$ cat src/rtl/vga_scanout.sv
// 640x480@60 scan-out engine: reads RGB444 words from framebuffer RAM port b with
// 2^SCALE_SHIFT pixel replication and emits pipeline-aligned RGB, HS, VS and frame_start.
module vga_scanout #(
   parameter int          H_ACTIVE    = 640,
   parameter int          H_FP        = 16,
   parameter int          H_SYNC      = 96,
   parameter int          H_BP        = 48,
   parameter int          V_ACTIVE    = 480,
   parameter int          V_FP        = 10,
   parameter int          V_SYNC      = 2,
   parameter int          V_BP        = 33,
   parameter int          SCALE_SHIFT = 2,
   parameter int          FB_WIDTH    = 160,
   parameter logic [15:0] FB_BASE     = 16'h0000,
   parameter int          RD_LATENCY  = 1
) (
   input  logic        clock,
   input  logic        reset_n,
   output logic [15:0] address,
   output logic        wren,
   output logic [15:0] data,
   input  logic [15:0] q,
   output logic [3:0]  VGA_R,
   output logic [3:0]  VGA_G,
   output logic [3:0]  VGA_B,
   output logic        HS,
   output logic        VS,
   output logic        frame_start
);

   localparam int H_TOTAL = H_ACTIVE + H_FP + H_SYNC + H_BP;
   localparam int V_TOTAL = V_ACTIVE + V_FP + V_SYNC + V_BP;
   localparam int HW      = $clog2(H_TOTAL);
   localparam int VW      = $clog2(V_TOTAL);
   localparam int PIPE    = RD_LATENCY + 2;

   localparam logic [HW-1:0] H_ACT_L  = HW'(H_ACTIVE);
   localparam logic [HW-1:0] H_SS_L   = HW'(H_ACTIVE + H_FP);
   localparam logic [HW-1:0] H_SE_L   = HW'(H_ACTIVE + H_FP + H_SYNC);
   localparam logic [HW-1:0] H_LAST_L = HW'(H_TOTAL - 1);
   localparam logic [HW-1:0] H_MASK   = HW'((1 << SCALE_SHIFT) - 1);
   localparam logic [VW-1:0] V_ACT_L  = VW'(V_ACTIVE);
   localparam logic [VW-1:0] V_ALST_L = VW'(V_ACTIVE - 1);
   localparam logic [VW-1:0] V_SS_L   = VW'(V_ACTIVE + V_FP);
   localparam logic [VW-1:0] V_SE_L   = VW'(V_ACTIVE + V_FP + V_SYNC);
   localparam logic [VW-1:0] V_LAST_L = VW'(V_TOTAL - 1);
   localparam logic [VW-1:0] V_MASK   = VW'((1 << SCALE_SHIFT) - 1);
   localparam logic [15:0]   FBW16    = 16'(FB_WIDTH);
   // Stage bits: {active, hs_n, vs_n, fs}
   localparam logic [3:0]    STG_RST  = 4'b0110;

   logic          run_q;
   logic [HW-1:0] hcnt_q, hcnt_d;
   logic [VW-1:0] vcnt_q, vcnt_d;
   logic [15:0]   col_q, col_d, row_base_q, row_base_d, addr_q, addr_d, next_base;
   logic [11:0]   rgb_q, rgb_d;
   logic          h_end, v_end, h_act, v_act, v_step;
   logic [3:0]    raw;
   logic [3:0]    stg_q  [PIPE];
   logic [3:0]    stg_in [PIPE];
   logic          q_unused;

   always_comb begin
      h_end  = (hcnt_q == H_LAST_L);
      v_end  = (vcnt_q == V_LAST_L);
      h_act  = (hcnt_q < H_ACT_L);
      v_act  = (vcnt_q < V_ACT_L);
      v_step = v_act && ((vcnt_q & V_MASK) == V_MASK);
      raw    = {h_act && v_act,
                !((hcnt_q >= H_SS_L) && (hcnt_q < H_SE_L)),
                !((vcnt_q >= V_SS_L) && (vcnt_q < V_SE_L)),
                (hcnt_q == '0) && (vcnt_q == V_ACT_L)};

      hcnt_d = h_end ? '0 : hcnt_q + 1'b1;
      vcnt_d = vcnt_q;
      if (h_end) vcnt_d = v_end ? '0 : vcnt_q + 1'b1;

      col_d = col_q;
      if (h_end)
         col_d = '0;
      else if (h_act && ((hcnt_q & H_MASK) == H_MASK))
         col_d = col_q + 16'd1;

      row_base_d = row_base_q;
      if (h_end) begin
         if (v_end)       row_base_d = FB_BASE;
         else if (v_step) row_base_d = row_base_q + FBW16;
      end

      // Outside the visible window the address is parked on the next displayed row.
      if (!v_act || vcnt_q == V_ALST_L) next_base = FB_BASE;
      else if (v_step)                  next_base = row_base_q + FBW16;
      else                              next_base = row_base_q;
      addr_d = raw[3] ? row_base_q + col_q : next_base;

      rgb_d = stg_q[PIPE-2][3] ? q[11:0] : 12'h000;
   end

   // run_q holds the counters on the first edge after reset release so that edge starts (0,0).
   always_ff @(posedge clock or negedge reset_n) begin
      if (!reset_n) begin
         run_q      <= 1'b0;
         hcnt_q     <= '0;
         vcnt_q     <= '0;
         col_q      <= '0;
         row_base_q <= FB_BASE;
         addr_q     <= FB_BASE;
         rgb_q      <= '0;
      end else begin
         run_q <= 1'b1;
         if (run_q) begin
            hcnt_q     <= hcnt_d;
            vcnt_q     <= vcnt_d;
            col_q      <= col_d;
            row_base_q <= row_base_d;
            addr_q     <= addr_d;
            rgb_q      <= rgb_d;
         end
      end
   end

   for (genvar gi = 0; gi < PIPE; gi++) begin : g_pipe
      if (gi == 0) begin : g_head
         assign stg_in[gi] = raw;
      end else begin : g_tail
         assign stg_in[gi] = stg_q[gi-1];
      end
      always_ff @(posedge clock or negedge reset_n) begin
         if (!reset_n)   stg_q[gi] <= STG_RST;
         else if (run_q) stg_q[gi] <= stg_in[gi];
      end
   end

   assign address     = addr_q;
   assign wren        = 1'b0;
   assign data        = 16'h0000;
   assign VGA_R       = rgb_q[11:8];
   assign VGA_G       = rgb_q[7:4];
   assign VGA_B       = rgb_q[3:0];
   assign HS          = stg_q[PIPE-1][2];
   assign VS          = stg_q[PIPE-1][1];
   assign frame_start = stg_q[PIPE-1][0];
   assign q_unused    = &{1'b0, q[15:12], stg_q[PIPE-1][3]};

endmodule

$ cat config.mk
export PLATFORM = asap7
export DESIGN_NAME = vga_scanout
export DESIGN_NICKNAME = d
export VERILOG_FILES = /design/src/rtl/vga_scanout.sv
export SDC_FILE = /design/constraint.sdc
export NUM_CORES = 1
export LEC_CHECK = 0
export ABC_AREA = 0
export BUFFER_PORTS_ARGS = -buffer_cell BUFx2_ASAP7_75t_R
export CAP_MARGIN = 10
export CORE_AREA = 3 3 13.3 15.5
export CORNER = WC
export CTS_BUF_LIST = BUFx8_ASAP7_75t_R
export DETAILED_ROUTE_END_ITERATION = 7
export DIE_AREA = 0 0 16.3 18.5
export PLACE_DENSITY = 0.82
export RECOVER_POWER = 100
export SLEW_MARGIN = 15
export SYNTH_ARGS = -nofsm -noshare
export SYNTH_HDL_FRONTEND = slang
export SYNTH_SLANG_ARGS = --single-unit
$ cat constraint.sdc
# times in ps, capacitances in fF
create_clock -name clock -period 800 [get_ports clock]
set_input_delay 80 -clock clock [delete_from_list [all_inputs] [get_ports clock]]
set_output_delay 80 -clock clock [all_outputs]
set_load 2 [all_outputs]
$ cat asap7_excerpts/config.mk
# Some lines of asap7/config.mk
# The design's config.mk overrides what is set with ?=.
export DONT_USE_CELLS          = *x1p*_ASAP7* *xp*_ASAP7*
export DONT_USE_CELLS          += SDF* ICG*
export IO_PLACER_H             ?= M4
export IO_PLACER_V             ?= M5
export MIN_ROUTING_LAYER       ?= M2
export MIN_CLK_ROUTING_LAYER   ?= M4
export MAX_ROUTING_LAYER       ?= M7
$ cat asap7_excerpts/tech.lef
# Some lines of asap7/lef/asap7_tech_1x_201209.lef
LAYER M2
  TYPE ROUTING ;
  DIRECTION HORIZONTAL ;
  WIDTH 0.018 ;
  PITCH 0.045 0.036 ;
END M2
LAYER M3
  TYPE ROUTING ;
  DIRECTION VERTICAL ;
  PITCH 0.036 ;
  WIDTH 0.018 ;
END M3
LAYER M4
  TYPE ROUTING ;
  DIRECTION HORIZONTAL ;
  PITCH 0.048 ;
  WIDTH 0.024 ;
END M4
LAYER M5
  TYPE ROUTING ;
  DIRECTION VERTICAL ;
  PITCH 0.048 ;
  WIDTH 0.024 ;
END M5
LAYER M6
  TYPE ROUTING ;
  DIRECTION HORIZONTAL ;
  PITCH 0.064 ;
  WIDTH 0.032 ;
END M6
LAYER M7
  TYPE ROUTING ;
  DIRECTION VERTICAL ;
  PITCH 0.064 ;
  WIDTH 0.032 ;
  TYPE ROUTING ;
  DIRECTION VERTICAL ;
END M7
# Some lines of asap7/lef/asap7sc7p5t_28_R_1x_220121a.lef
SITE asap7sc7p5t
  CLASS CORE ;
  SIZE 0.054 BY 0.270 ;
END asap7sc7p5t
$ cat asap7_excerpts/setRC.tcl
# Some lines of asap7/setRC.tcl
# Resistance in kohm and capacitance in fF, per um of wire. Final timing uses extracted values instead.
set_layer_rc -layer M2 -resistance 4.62311E-02 -capacitance 1.84542E-01
set_layer_rc -layer M3 -resistance 3.63251E-02 -capacitance 1.53955E-01
set_layer_rc -layer M4 -resistance 2.03083E-02 -capacitance 1.89434E-01
set_layer_rc -layer M5 -resistance 1.93005E-02 -capacitance 1.71593E-01
set_layer_rc -layer M6 -resistance 1.18619E-02 -capacitance 1.76146E-01
set_layer_rc -layer M7 -resistance 1.25311E-02 -capacitance 1.47030E-01
set_wire_rc -signal -resistance 3.23151E-02 -capacitance 1.73323E-01
set_wire_rc -clock -resistance 5.13971E-02 -capacitance 1.44549E-01
$ cat asap7_excerpts/cells.lib
/* Parts of the Liberty data used for synthesis and timing (excerpt, values as in the source).
   Cells: for some kinds of gate, the type with the most instances after synthesis of the first run.
   It also covers part of the worst setup path after layout of the first run. Some of that path's
   arcs have their delay table, in full. Of an arc's conditions, only those that set its delay on
   the path are kept. Units and nominal conditions, the same in each file, are given once. Other
   cells, attributes and tables are omitted. */
/* asap7/lib/NLDM/asap7sc7p5t_INVBUF_RVT_SS_nldm_220122.lib.gz */
library (asap7sc7p5t_INVBUF_RVT_SS_nldm_211120) {
  delay_model : table_lookup;
  capacitive_load_unit (1,ff);
  leakage_power_unit : "1pW";
  time_unit : "1ps";
  voltage_unit : "1V";
  nom_temperature : 100;
  nom_voltage : 0.63;
  operating_conditions (PVT_0P63V_100C) {
    process : 1;
    temperature : 100;
    voltage : 0.63;
  }
  cell (BUFx2_ASAP7_75t_R) {
    area : 0.0729;
    leakage_power () {
      value : 1885.9;
    }
    pin (Y) {
      direction : output;
      function : "A";
    }
    pin (A) {
      direction : input;
      capacitance : 0.5065;
    }
  }
  cell (INVx1_ASAP7_75t_R) {
    area : 0.04374;
    leakage_power () {
      value : 707.158;
    }
    pin (Y) {
      direction : output;
      function : "!A";
    }
    pin (A) {
      direction : input;
      capacitance : 0.578766;
    }
  }
}
/* asap7/lib/NLDM/asap7sc7p5t_SEQ_RVT_SS_nldm_220123.lib */
library (asap7sc7p5t_SEQ_RVT_SS_nldm_220123) {
  lu_table_template (delay_template_7x7) {
    variable_1 : input_net_transition;
    variable_2 : total_output_net_capacitance;
  }
  cell (DFFASRHQNx1_ASAP7_75t_R) {
    area : 0.37908;
    leakage_power () {
      value : 4004.39;
    }
    pin (QN) {
      direction : output;
      function : "IQN";
      timing () {
        related_pin : "CLK";
        timing_sense : non_unate;
        timing_type : rising_edge;
        cell_fall (delay_template_7x7) {
          index_1 ("5, 10, 20, 40, 80, 160, 320");
          index_2 ("0.72, 1.44, 2.88, 5.76, 11.52, 23.04, 46.08");
          values ( \
            "80.3453, 89.6984, 103.894, 124.444, 157.11, 215.258, 327.35", \
            "82.1774, 91.5516, 105.75, 126.286, 158.988, 217.08, 329.112", \
            "85.879, 95.2297, 109.433, 129.978, 162.66, 220.817, 332.963", \
            "92.7843, 102.134, 116.347, 136.878, 169.595, 227.733, 339.94", \
            "103.8, 113.186, 127.4, 147.952, 180.674, 238.76, 350.848", \
            "119.48, 128.851, 143.06, 163.615, 196.357, 254.443, 366.515", \
            "141.763, 151.05, 165.217, 185.76, 218.484, 276.574, 388.898" \
          );
        }
      }
    }
    pin (CLK) {
      direction : input;
      capacitance : 0.433982;
    }
    pin (D) {
      direction : input;
      capacitance : 0.527811;
    }
    pin (RESETN) {
      direction : input;
      capacitance : 0.704025;
    }
    pin (SETN) {
      direction : input;
      capacitance : 1.02641;
    }
    ff (IQN,IQNN) {
      clear : "!SETN";
      clocked_on : "CLK";
      next_state : "!D";
      preset : "!RESETN";
    }
  }
}
/* asap7/lib/NLDM/asap7sc7p5t_SIMPLE_RVT_SS_nldm_211120.lib.gz */
library (asap7sc7p5t_SIMPLE_RVT_SS_nldm_211120) {
  lu_table_template (delay_template_7x7_x1) {
    variable_1 : input_net_transition;
    variable_2 : total_output_net_capacitance;
  }
  cell (OR3x1_ASAP7_75t_R) {
    area : 0.08748;
    pin (Y) {
      direction : output;
      function : "(A) + (B) + (C)";
      timing () {
        related_pin : "C";
        timing_sense : positive_unate;
        timing_type : combinational;
        cell_fall (delay_template_7x7_x1) {
          index_1 ("5, 10, 20, 40, 80, 160, 320");
          index_2 ("0.72, 1.44, 2.88, 5.76, 11.52, 23.04, 46.08");
          values ( \
            "43.1336, 48.6578, 57.6897, 73.1781, 101.795, 157.706, 269.092", \
            "44.2832, 49.8127, 58.8612, 74.3498, 102.966, 158.86, 270.26", \
            "46.2898, 51.8108, 60.8392, 76.32, 104.954, 160.882, 272.265", \
            "49.9615, 55.4759, 64.4735, 79.9924, 108.598, 164.506, 275.89", \
            "55.8616, 61.5917, 70.8082, 86.4769, 115.17, 171.063, 282.463", \
            "63.9555, 70.0792, 79.7669, 95.8531, 124.937, 181.136, 292.48", \
            "75.9836, 82.5547, 92.858, 109.67, 139.301, 195.703, 307.468" \
          );
        }
      }
    }
    pin (A) {
      direction : input;
      capacitance : 0.549179;
    }
    pin (B) {
      direction : input;
      capacitance : 0.510903;
    }
    pin (C) {
      direction : input;
      capacitance : 0.511424;
    }
  }
  cell (XOR2x2_ASAP7_75t_R) {
    area : 0.16038;
    pin (Y) {
      direction : output;
      function : "(A * !B) + (!A * B)";
      timing () {
        related_pin : "B";
        timing_sense : negative_unate;
        timing_type : combinational;
        when : "A";
        cell_rise (delay_template_7x7_x1) {
          index_1 ("5, 10, 20, 40, 80, 160, 320");
          index_2 ("1.44, 2.88, 5.76, 11.52, 23.04, 46.08, 92.16");
          values ( \
            "48.0497, 54.0224, 64.3337, 83.3886, 120.534, 194.388, 341.919", \
            "49.7618, 55.7399, 66.0487, 85.1053, 122.241, 196.098, 343.629", \
            "53.2917, 59.2748, 69.5745, 88.6406, 125.774, 199.636, 347.158", \
            "59.9333, 65.8999, 76.2168, 95.2754, 132.416, 206.286, 353.81", \
            "69.838, 75.7896, 86.1243, 105.15, 142.285, 216.159, 363.678", \
            "83.8464, 89.8655, 100.182, 119.226, 156.364, 230.307, 377.755", \
            "102.934, 108.948, 119.326, 138.453, 175.631, 249.431, 397.015" \
          );
        }
      }
    }
    pin (A) {
      direction : input;
      capacitance : 0.847255;
    }
    pin (B) {
      direction : input;
      capacitance : 0.901156;
    }
  }
}
# Word-level counts from Yosys, hierarchy flattened
# Index checks and enable logic that the tools add are counted.
totals:
  regBits: 92
classes:
  add_sub_neg: 5
  n_lt_le_gt_ge: 6
  n_eq_ne: 6
  n_mux: 9
  n_reduce_logical: 14
ops:
  columns: ["operator", "count"]
  rows:
  - ["16-bit two-way mux", 6]
  - ["10-bit by 1-bit adder with 10-bit output, second input constant", 2]
  - ["10-bit equality test, second input constant", 2]
  - ["10-bit by 9-bit equality test with 1-bit output, second input constant", 2]
  - ["10-bit less-than comparator, second input constant", 2]
  - ["10-bit by 9-bit less-than comparator with 1-bit output, second input constant", 2]
  - ["10-bit two-way mux", 2]
  - ["16-bit by 1-bit adder with 16-bit output, second input constant", 1]
  - ["16-bit adder", 1]
  - ["16-bit by 8-bit adder with 16-bit output, second input constant", 1]
  - ["12-bit two-way mux", 1]
  - ["10-bit >= comparator, second input constant", 1]
  - ["10-bit by 9-bit >= comparator with 1-bit output, second input constant", 1]
  - ["10-bit logical NOT", 1]
  - ["1-bit logical AND", 6]
  - ["2-bit equality test, second input constant", 2]
  - ["2-bit AND reduction", 2]
  - ["1-bit logical NOT", 3]
  - ["2-bit nonzero test", 1]
  - ["1-bit logical OR", 1]

# Depth between registers and ports, before layout
# Gate-level depths: netlist of the first run.
depth:
  depth_word: 5
  mapped_depth: 8
  depth_no_buf: 6

# Worst setup path after synthesis of the first run
# No wires, ideal clock.
synth_path:
  path_type: "register -> register"
  startpoint: "register hcnt_q[8]"
  endpoint: "register vcnt_q[8]"
  t_arrival_ps: 539.9
  required_time_ps: 765.6
  slack_ps: 225.7
  path_stages_with_launch: 8
  path_buffers: 1
  synth_period_minus_slack_ps: 574.3
  cell_sequence: "DFFASRHQNx1 -> OR4x1 -> OR5x1 -> BUFx3 -> OR5x1 -> OR3x1 -> OR3x1 -> XOR2x2"
synth_between:
  elab_chain_cells: 2
synth_rtl:
  columns: ["element", "line", "rtl"]
  rows:
  - ["from (decl)", "53", "logic [HW-1:0] hcnt_q, hcnt_d;"]
  - ["from (signal assigned)", "112", "hcnt_q <= hcnt_d;"]
  - ["10-bit equality test", "64", "h_end = (hcnt_q == H_LAST_L);"]
  - ["2-bit AND reduction (no line)", null, null]
  - ["to (signal assigned)", "113", "vcnt_q <= vcnt_d;"]
  - ["to (decl)", "54", "logic [VW-1:0] vcnt_q, vcnt_d;"]
# Every way passes these cells.
# A chain may end at the register's enable or synchronous reset.

# Worst setup path in the final report of the first run
# Ends and elaborated chain as after synthesis.

# Use of the excerpt's cells after synthesis of the first run
synth_cells_by_type:
  columns: ["cell", "count", "area_um2"]
  rows:
  - ["DFFASRHQNx1", 87, 32.980]
  - ["INVx1", 57, 2.493]
  - ["BUFx2", 46, 3.353]
  - ["OR3x1", 29, 2.537]
  - ["XOR2x2", 21, 3.368]
  - ["other types (27)", 265, 28.970]
  - ["total", 505, 73.702]

# Worst setup path after layout of the first run, arc by arc
# Loads are pin plus wire capacitance. Wire resistance can move a delay away from a plain table lookup.
layout_launch:
  path_type: "register -> register"
  launch_clock_arrival_ps: 80.0
layout_arcs:
  columns: ["cell", "arc", "edges", "input_wire_delay_ps", "input_transition_ps", "fanout", "load_cap_fF", "arc_delay_ps", "out_arrival_ps"]
  rows:
  - ["DFFASRHQNx1", "CLK->QN", "rise->fall", 0.0, 31.5, 6, 4.94, 127.8, 207.8]
  - ["OR4x1", "D->Y", "fall->fall", 0.6, 83.3, 1, 0.57, 67.3, 275.7]
  - ["OR5x1", "C->Y", "fall->fall", 0.1, 21.7, 9, 7.64, 116.1, 391.9]
  - ["OR5x1", "E->Y", "fall->fall", 1.2, 99.7, 3, 2.82, 101.2, 494.3]
  - ["OR3x1", "C->Y", "fall->fall", 0.3, 49.9, 3, 2.71, 64.8, 559.4]
  - ["OR3x1", "C->Y", "fall->fall", 0.3, 40.7, 2, 1.51, 56.0, 615.7]
  - ["XOR2x2", "B->Y", "fall->rise", 0.1, 28.6, 1, 0.81, 53.5, 669.4]
layout_capture:
  t_arrival_ps: 669.5
  required_time_ps: 848.1
  slack_ps: 178.7

==> out/summary.txt, run 1 <==
CP startpoint kind: register
leakage: 841 nW
Reg power frac: 0.437
worst slew pin tran: 357 ps
Post-Layout Inst Area: 84.3 um2
switching pwr: 0.0809 mW
final hold viol count: 0
final hold slack: 19.8 ps
crit path time final: 621 ps
Max-Cap Viols: 0
Yosys top cell by area: DFFASRHQNx1
Starting Density: 0.591
reg2reg setup slack: 179 ps
largest family of logic cells by synthesized area: compound AO/OA/AOI/OAI gates
Commonest cells post-synth: DFFASRHQNx1, INVx1, BUFx2
Crit Path Max Fanout: 9
CTS H-Tree Depth: 3
XOR/XNOR share of the synthesized area: 0.0892
Syn-to-layout area delta: 14.4%
Core Box Area: 125 um2
Register Area: 33.0 um2
status: complete, but fails checks
critical path class: reg -> reg
Synth Warn #: 1
final setup fails: 0
setup slack after layout: 179 ps
# fillers: 611
Hold Path Class: in -> async
Mean Syn Cell Area: 0.146 um2
CP required: 848 ps
CP Capture Type: register
DR DRC count: 0
Power Dens Cells: 2720 nW/um2
clock share of power: 0.340
post-route antenna net violation count: 0
failing checks: slew limit
post-synthesis sequential area ratio: 0.447
FF-to-FF path depth: 6
pre-CTS setup slack: 193 ps
Synth area leaders: DFFASRHQNx1, XOR2x2, BUFx2
top cell type's share of synthesized area: 0.447
total grt overflow: 0
hpwl dp: 1060 um
Max Slew Vio Count: 27
fin crit share: 0.777
clk_skew: 7.17 ps
total negative slack: 0 ps
ys async rst share: 1.00
Compound-Gate Fraction of Synth Area: 0.193
worst flop-to-flop path endpoint: vcnt_q[8]
TritonRoute pass-1 iters: 4
Comb power frac: 0.223
Clock Latency Late Sink: 80 ps
final std cells w/o fill: 715
top-count cell post-synth: DFFASRHQNx1
origin of the critical flop-to-flop path: hcnt_q[8]
utilization after layout: 0.676
Layout Nets: 638
Highest Clock Rate: 1610 MHz
initial detailed-routing violation count: 93
height of the die: 18.5 um
share of cells above drive strength 1: 0.291
FF+latch count, synth: 87
Ant. Diodes: 0
Die ar.: 302 um2
Rel. slew slack: -0.116
CTS tree: built
gp weighted congestion: 0.568
unrepaired setup endpoints after global routing: no
Vias/cell: 7.00
clock buffers created by TritonCTS: 9
top-level I/O count: 66
Worst IR Drop VDD: 1.71 mV
GRT Util Overall: 0.0561
IO Port Bufs: 44
drt wl/cell: 2.00 um
clock sink count: 87
Synth cell types: 32
pin count of the biggest net entering global routing: 66
main flop type after synthesis: DFFASRHQNx1
clock slew at reported path FFs: 32 ps
die extent in x: 16.3 um
DR vias: 5007
Power Internal: 0.148 mW
Synth Cell Area: 73.7 um2
synthesized instance count: 505
WL final: 1430 um
Worst Path Arrival: 669 ps
Sw Ratio: 0.352
Pwr Total: 0.230 mW
clk buf depth: 2
first-pass GRT wire length: 2260 um
Simple-Gate Fraction of Synth Area: 0.182
vias in the first global route: 4577
Post-DP Area: 80.8 um2
CTS Root Cell: BUFx8
post-synthesis adder-cell area fraction: 0.00534
footprint of the multi-input gates: 34.6 um2
placed insts: 696
Rows: 45
[area by class of cell]
type                    count  area share
repair buffers             49      0.0424
multi-input cells         311       0.410
tie cells                 105      0.0545
clock inverters             7      0.0223
well taps                  90      0.0311
inverters                  57      0.0296
flip-flops and latches     87       0.391
clock buffers               9      0.0187
[repair_timing]
item | 4_1_cts | 5_1_grt
hold buffers | 0 | 1
gates resized for setup | 0 | 0
setup buffers | 0 | 0
hold endpoints to repair | 0 | 7
[cell families after synthesis]
family / count (synthesis)
AO/OA/AOI/OAI: 122
XOR/XNOR: 41
adder cells (fa/ha/maj): 3
buffers and inverters: 105
flip-flops: 87
other: 2
AND/OR/NAND/NOR: 145
[worst max path at each step]
stage	from	to	slack, ps	depth (start not counted)
global placement	hcnt_q[8]	vcnt_q[8]	197	6
global route	hcnt_q[8]	vcnt_q[8]	172	6
CTS	hcnt_q[8]	vcnt_q[8]	186	6
finish	hcnt_q[8]	vcnt_q[8]	179	6
floorplan	hcnt_q[8]	vcnt_q[8]	226	7
detailed placement	hcnt_q[8]	vcnt_q[8]	193	6
[layout by cell type (no fill, tap or decap), types with 18 or more instances in the layout]
cell | synthesis | layout
BUFx2 | 46 | 49
TIEHIx1 | 1 | 88
AO21x1 | 23 | 23
OA21x2 | 26 | 26
DFFASRHQNx1 | 87 | 87
AND3x1 | 18 | 18
NAND2x1 | 20 | 20
XNOR2x2 | 20 | 20
AND2x2 | 18 | 18
OAI21x1 | 23 | 23
OR3x1 | 29 | 29
INVx1 | 57 | 57
AO22x1 | 19 | 19
XOR2x2 | 21 | 21
[sequential cells by signal, indices dropped and copies added, names as in the netlist, 8 cells and up]
register / flops
address: 16
col_q: 16
rgb_q: 12
row_base_q: 11
hcnt_q: 10
vcnt_q: 10
stg_in: 8
[critical path, stage by stage, from the launching register on]
cell and delay [ps]:
DFFASRHQNx1 128, OR4x1 67, OR5x1 116, OR5x1 101, OR3x1 65, OR3x1 56, XOR2x2 54
[power groups by stage]
stage / Combinational, mW / Sequential [mW] / Clock [mW]
6_report: 0.0512 / 0.100 / 0.0781
5_1_grt: 0.0543 / 0.102 / 0.0823
4_1_cts: 0.0514 / 0.100 / 0.0788
3_5_place_dp: 0.0512 / 0.102 / 0
3_3_place_gp: 0.0505 / 0.102 / 0
2_1_floorplan: 0.0417 / 0.100 / 0
[routing by layer]
metal / routed length, um / GRT usage / vias up
M1: - / - / 1843
M2: 493 / 0.122 / 2759
M3: 732 / 0.115 / 351
M4: 135 / 0.0122 / 54
M5: 65 / 0.0223 / 0
M6: 0 / 0 / 0
M7: 0 / 0 / -
No activity file was read; power rests on OpenSTA's default activity.
==> inputs of run 2 (changes only) <==
--- a/config.mk
+++ b/config.mk
@@ -5,15 +5,15 @@
 export SDC_FILE = /design/constraint.sdc
 export NUM_CORES = 1
 export LEC_CHECK = 0
-export ABC_AREA = 0
+export ABC_AREA = 1
 export BUFFER_PORTS_ARGS = -buffer_cell BUFx2_ASAP7_75t_R
 export CAP_MARGIN = 10
-export CORE_AREA = 3 3 13.3 15.5
+export CORE_AREA = 3 3 13.7 16.1
 export CORNER = WC
 export CTS_BUF_LIST = BUFx8_ASAP7_75t_R
 export DETAILED_ROUTE_END_ITERATION = 7
-export DIE_AREA = 0 0 16.3 18.5
-export PLACE_DENSITY = 0.82
+export DIE_AREA = 0 0 16.7 19.1
+export PLACE_DENSITY = 0.81
 export RECOVER_POWER = 100
 export SLEW_MARGIN = 15
 export SYNTH_ARGS = -nofsm -noshare
==> constraint.sdc (replaced) <==
# times in ps, capacitances in fF
create_clock -name clock -period 605 [get_ports clock]
set_input_delay 60.5 -clock clock [delete_from_list [all_inputs] [get_ports clock]]
set_output_delay 60.5 -clock clock [all_outputs]
set_load 2 [all_outputs]
==> run 2 against run 1 <==
The run still ends with slew limit unresolved. Sequential share of layout area decreased by 2.9 points. Sequential power grew 25%. Hold slack lost 19 ps. Clock power grew 26%. Largest cell class unchanged. Highest routed layer unchanged. Final cell count rose by 14%. Die area grew 5.8%. Global-route usage grew 0.30 points. Routed wire length rose by 11%. Via count increased by 6.6%. Synthesized cell count up 17%. Register-to-register slack worse by 120 ps. First-iteration DRC count grew 22%.
==> out/summary.txt, run 2 <==
status: complete, but fails checks
failing checks: slew limit
Synth cell types: 40 (+25%)
Commonest cells post-synth: INVx1, DFFASRHQNx1, NOR2x1
Worst IR Drop VDD: 1.81 mV (+5.4%)
CP Capture Type: register
ys async rst share: 1.00 (unchanged)
post-route antenna net violation count: 0 (unchanged)
crit path from: hcnt_q[0]
CTS tree: built
Rel. slew slack: -0.000348 (+0.115)
Highest Clock Rate: 1820 MHz (+13%)
CTS H-Tree Depth: 3 (unchanged)
final setup fails: 0 (unchanged)
IO Port Bufs: 44 (unchanged)
CTS Root Cell: BUFx8
final std cells w/o fill: 818 (+14%)
initial detailed-routing violation count: 113 (+22%)
TritonRoute pass-1 iters: 4 (unchanged)
total grt overflow: 0 (unchanged)
Crit Path Max Fanout: 10 (+1)
Ant. Diodes: 0 (unchanged)
post-synthesis sequential area ratio: 0.408 (-0.0391)
XOR/XNOR share of the synthesized area: 0.0635 (-0.0257)
Synth Warn #: 1 (unchanged)
share of cells above drive strength 1: 0.247 (-0.0440)
clock sink count: 87 (unchanged)
Post-Layout Inst Area: 91.0 um2 (+7.9%)
leakage: 918 nW (+9.2%)
clk_skew: 6.10 ps (-1.07 ps)
DRT M2 WL: 549 um (+11%)
clk buf depth: 2 (unchanged)
WL final: 1580 um (+11%)
synthesized instance count: 589 (+17%)
clock buffers created by TritonCTS: 9 (unchanged)
Syn-to-layout area delta: 12.7%
Layout Nets: 737 (+16%)
Synth area leaders: DFFASRHQNx1, NOR2x1, AOI21x1
pin count of the biggest net entering global routing: 68 (+3.0%)
Mean Syn Cell Area: 0.137 um2 (-6.1%)
crit path time final: 551 ps (-70.6 ps)
origin of the critical flop-to-flop path: hcnt_q[0]
main flop type after synthesis: DFFASRHQNx1
top-level I/O count: 66 (unchanged)
Pwr Total: 0.300 mW (+30%)
most frequent cells in the layout: INVx1, TIEHIx1, DFFASRHQNx1
Compound-Gate Fraction of Synth Area: 0.201 (+0.00730)
Post-DP Area: 88.7 um2 (+9.9%)
WL M3: 844 um (+15%)
placed insts: 799 (+15%)
fin crit share: 0.910 (+0.134)
hpwl dp: 1240 um (+17%)
top cell type's share of synthesized area: 0.408 (-0.0391)
Max Slew Vio Count: 4 (-85%)
first-pass GRT wire length: 2500 um (+10%)
drt wl/cell: 1.93 um (-3.4%)
total negative slack: 0 ps (unchanged)
Die ar.: 319 um2 (+5.8%)
FF-to-FF path depth: 9 (+3)
FF+latch count, synth: 87 (unchanged)
vias in the first global route: 5029 (+9.9%)
DR DRC count: 0 (unchanged)
pre-CTS setup slack: 96.4 ps (-97.0 ps)
final hold viol count: 0 (unchanged)
setup slack after layout: 54.3 ps (-124 ps)
Core Box Area: 135 um2 (+8.3%)
unrepaired setup endpoints after global routing: no
critical path class: reg -> reg
Power Dens Cells: 3290 nW/um2 (+21%)
Rows: 47 (+4.4%)
gp weighted congestion: 0.579 (+1.9%)
CP required: 650 ps (-198 ps)
height of the die: 19.1 um (+3.2%)
worst slew pin tran: 320 ps (-37.0 ps)
largest family of logic cells by synthesized area: simple AND/OR/NAND/NOR gates
CP startpoint kind: register
Synth Cell Area: 80.8 um2 (+9.6%)
DR vias: 5336 (+6.6%)
die extent in x: 16.7 um (+2.5%)
Clock Latency Late Sink: 79 ps (about the same)
Vias/cell: 6.52 (-6.8%)
reg2reg setup slack: 54 ps (-124 ps)
Worst Path Arrival: 595 ps (-74 ps)
GRT Util Overall: 0.0590 (+0.00296)
top-count cell post-synth: INVx1
post-synthesis adder-cell area fraction: 0.0130 (+0.00766)
Yosys top cell by area: DFFASRHQNx1
Simple-Gate Fraction of Synth Area: 0.222 (+0.0397)
clock slew at reported path FFs: 28 ps (-3 ps)
M4 WL: 114 um (-16%)
Max-Cap Viols: 0 (unchanged)
most common cell after layout, fill and taps aside: INVx1
Starting Density: 0.598 (+0.00700)
Hold Path Class: in -> async
run 2: cell families after synthesis:
family                   Yosys count
AND/OR/NAND/NOR                  187
AO/OA/AOI/OAI                    139
buffers and inverters            134
flip-flops                        87
XOR/XNOR                          32
adder cells (fa/ha/maj)            8
other                              2
run 2: layout make-up:
class	instances	area [um2]
fill	699	44.0
clock buffer	9	1.57
sequential	87	33.0
tie	105	4.59
timing repair buffer	52	3.79
multi-input combinational	366	40.0
inverter	98	4.45
clock inverter	7	0.919
tap	94	2.74
run 2: stage by stage:
step | hold WS (ps) | utilization
2_1_floorplan | 17.7 | -
3_3_place_gp | 79.0 | 0.657
3_5_place_dp | 82.2 | 0.657
4_1_cts | 7.44 | 0.676
5_1_grt | -1.06 | 0.674
6_report | 1.13 | 0.674
run 2: final timing paths:
kind / end
worst max-delay path: row_base_q[7]
worst min-delay path: rgb_q[4]
worst max register to register: row_base_q[7]
worst min register to register: stg_in[2]
max in group asynchronous: address[1]
min in group clock: rgb_q[4]
run 2: power breakdown:
group / switching [mW] / internal [mW]
sequential: 0.0106 / 0.115
combinational: 0.0419 / 0.0328
clock: 0.0531 / 0.0456
total: 0.106 / 0.193
run 2: critical path: stages (launching register included):
cell	delay [ps]
DFFASRHQNx1	119
NOR2x2	27
AND3x1	57
NAND2x2	20
OR2x4	56
NOR2x2	45
INVx5	30
AOI21x1	70
INVx1	56
OAI22x1	30
run 2: per-layer routing:
metal  global-route usage  up-vias  share of wire
M7                      0        -              0
M6                      0        0              0
M5                 0.0181        0          0.044
M4                 0.0164       55          0.072
M3                  0.130      255           0.54
M2                  0.119     2985           0.35
M1                      -     2041              -
run 2: timing repair:
action / 4_1_cts / 5_1_grt
hold buffers: 0 / 1
endpoints found under the setup margin: 0 / 0
resized for setup: 0 / 0
setup buffers: 0 / 0
endpoints found under the hold margin: 0 / 8
==> inputs of run 3 (changes only) <==
--- a/config.mk
+++ b/config.mk
@@ -19,3 +19,4 @@
 export SYNTH_ARGS = -nofsm -noshare
 export SYNTH_HDL_FRONTEND = slang
 export SYNTH_SLANG_ARGS = --single-unit
+export TNS_END_PERCENT = 30
==> constraint.sdc (replaced) <==
# times in ps, capacitances in fF
create_clock -name clock -period 535 [get_ports clock]
set_input_delay 107 -clock clock [delete_from_list [all_inputs] [get_ports clock]]
set_output_delay 107 -clock clock [all_outputs]
set_load 2 [all_outputs]
==> run 3 against run 2 <==
The flow still finishes with violations (slew limit). Clock skew is 0.96 ps lower. Hold slack improved by 56 ps. Final cell count is 0.86% higher. Setup slack got worse by 17 ps. First-iteration DRC count is 4.4% lower. Maximum frequency rose by 11%. Flip-flop and latch count unchanged. Via count rose by 1.4%. Critical path type unchanged. Critical endpoint is now row_base_q[9]. Largest cell class unchanged.
==> out/summary.txt, run 3 (synthesis results as in run 2) <==
DR DRC count: 0 (unchanged)
Slowest cell on crit path: DFFASRHQNx1
Vias/cell: 6.56 (+0.55%)
final hold viol count: 0 (unchanged)
clk buf depth: 2 (unchanged)
Die ar.: 319 um2 (unchanged)
first-pass GRT wire length: 2560 um (+2.4%)
fin crit share: 0.931 (+0.0204)
crit path from: hcnt_q[1]
crit-path cells: NOR2x2 > AND3x1 > NAND2x2 > OR2x6 > NOR2x2 > INVx5 > AOI21x1 > OAI21x1 > OAI21x1
Rows: 47 (unchanged)
CP required: 576 ps (-73 ps)
# fillers: 691 (-1.1%)
Worst IR Drop VDD: 2.01 mV (+11%)
share of cells above drive strength 1: 0.260 (+0.0127)
drt wl/cell: 1.94 um (+0.72%)
most frequent cells in the layout: INVx1, TIEHIx1, DFFASRHQNx1
WL final: 1600 um (+1.6%)
Max Slew Vio Count: 62 (+58)
final setup fails: 0 (unchanged)
Worst Path Arrival: 539 ps (-56 ps)
pre-CTS setup slack: 56.0 ps (-40.4 ps)
TritonRoute pass-1 iters: 3 (-1)
total negative slack: 0 ps (unchanged)
worst slew pin tran: 434 ps (+114 ps)
Ant. Diodes: 0 (unchanged)
Starting Density: 0.598 (unchanged)
slowest stage delay, CP: 118 ps (about the same)
GRT Util Overall: 0.0604 (+0.00136)
CTS tree: built
failing checks: slew limit
# resized after CTS: 0 (unchanged)
clock slew at reported path FFs: 27 ps (about the same)
status: complete, but fails checks
placed insts: 809 (+1.3%)
Clock Latency Late Sink: 77 ps (about the same)
clock buffers created by TritonCTS: 9 (unchanged)
Syn-to-layout area delta: 13.6%
Power Dens Cells: 3680 nW/um2 (+12%)
postcts setup bufs: 0 (unchanged)
setup slack after layout: 37.1 ps (-17.2 ps)
Max-Cap Viols: 0 (unchanged)
DR vias: 5411 (+1.4%)
Pwr Total: 0.338 mW (+13%)
Core Box Area: 135 um2 (unchanged)
pin count of the biggest net entering global routing: 62 (-8.8%)
Highest Clock Rate: 2010 MHz (+11%)
Post-Layout Inst Area: 91.7 um2 (+0.75%)
leakage: 939 nW (+2.2%)
unrepaired setup endpoints after global routing: no
clk_skew: 5.14 ps (-0.962 ps)
Rel. slew slack: -0.357 (-0.357)
IO Port Bufs: 44 (unchanged)
height of the die: 19.1 um (unchanged)
initial detailed-routing violation count: 108 (-4.4%)
final hold slack: 56.7 ps (+55.6 ps)
CP Capture Type: register
origin of the critical flop-to-flop path: hcnt_q[1]
CTS Root Cell: BUFx8
crit path time final: 498 ps (-52.8 ps)
top-level I/O count: 66 (unchanged)
min-delay src: q[5]
critical path class: reg -> reg
CTS Hold Bufs: 0 (unchanged)
CTS H-Tree Depth: 3 (unchanged)
Post-DP Area: 89.5 um2 (+0.84%)
post-route antenna net violation count: 0 (unchanged)
most common cell after layout, fill and taps aside: INVx1
utilization after layout: 0.679 (+0.00508)
CP startpoint kind: register
die extent in x: 16.7 um (unchanged)
gp weighted congestion: 0.579 (-0.12%)
Layout Nets: 744 (+0.95%)
Hold Path Class: in -> reg
total grt overflow: 0 (unchanged)
clock sink count: 87 (unchanged)
Crit Path Max Fanout: 10 (unchanged)
final std cells w/o fill: 825 (+0.86%)
vias in the first global route: 5119 (+1.8%)
hpwl dp: 1270 um (+2.4%)
## run 3: cell count changes in the layout (fill, tap and decap cells not counted), sizes merged
cell	change
INV	-1
BUF	+8
## run 3: area by class of cell
type	instances	area (um2)	area share
flip-flops and latches	87	33.0	0.360
clock inverters	6	0.729	0.00795
multi-input cells	366	40.1	0.437
inverters	98	4.52	0.0493
well taps	94	2.74	0.0299
clock buffers	10	1.75	0.0191
tie cells	105	4.59	0.0501
repair buffers	59	4.30	0.0469
## run 3: metal layers
| metal | vias up | global-route usage | wire length, um |
|---|---|---|---|
| M5 | 0 | 0.0163 | 60 |
| M6 | 0 | 0 | 0 |
| M3 | 284 | 0.136 | 873 |
| M2 | 3015 | 0.122 | 535 |
| M4 | 57 | 0.0158 | 132 |
| M7 | - | 0 | 0 |
| M1 | 2055 | - | - |
## run 3: worst paths after layout
kind                       slack [ps]             to  cells after the start
max                                37  row_base_q[9]                      9
min in group asynchronous         119       rgb_q[4]                      1
max reg2reg                        37  row_base_q[9]                      9
min reg2reg                        80      stg_in[2]                      1
min                                57       rgb_q[5]                      2
max in group asynchronous         181      vcnt_q[0]                      2
## run 3: power by group
group	switching [mW]	leakage, nW	internal (mW)	total [mW]
sequential	0.0109	184	0.130	0.141
combinational	0.0490	714	0.0378	0.0876
clock	0.0549	41.3	0.0542	0.109
total	0.115	939	0.222	0.338
## run 3: critical path, delay by kind of cell (launching register included)
kind / cells / cell delay [ps]
buf+inv: 1 / 22
compound gates: 3 / 141
simple gates: 5 / 177
flops: 1 / 118
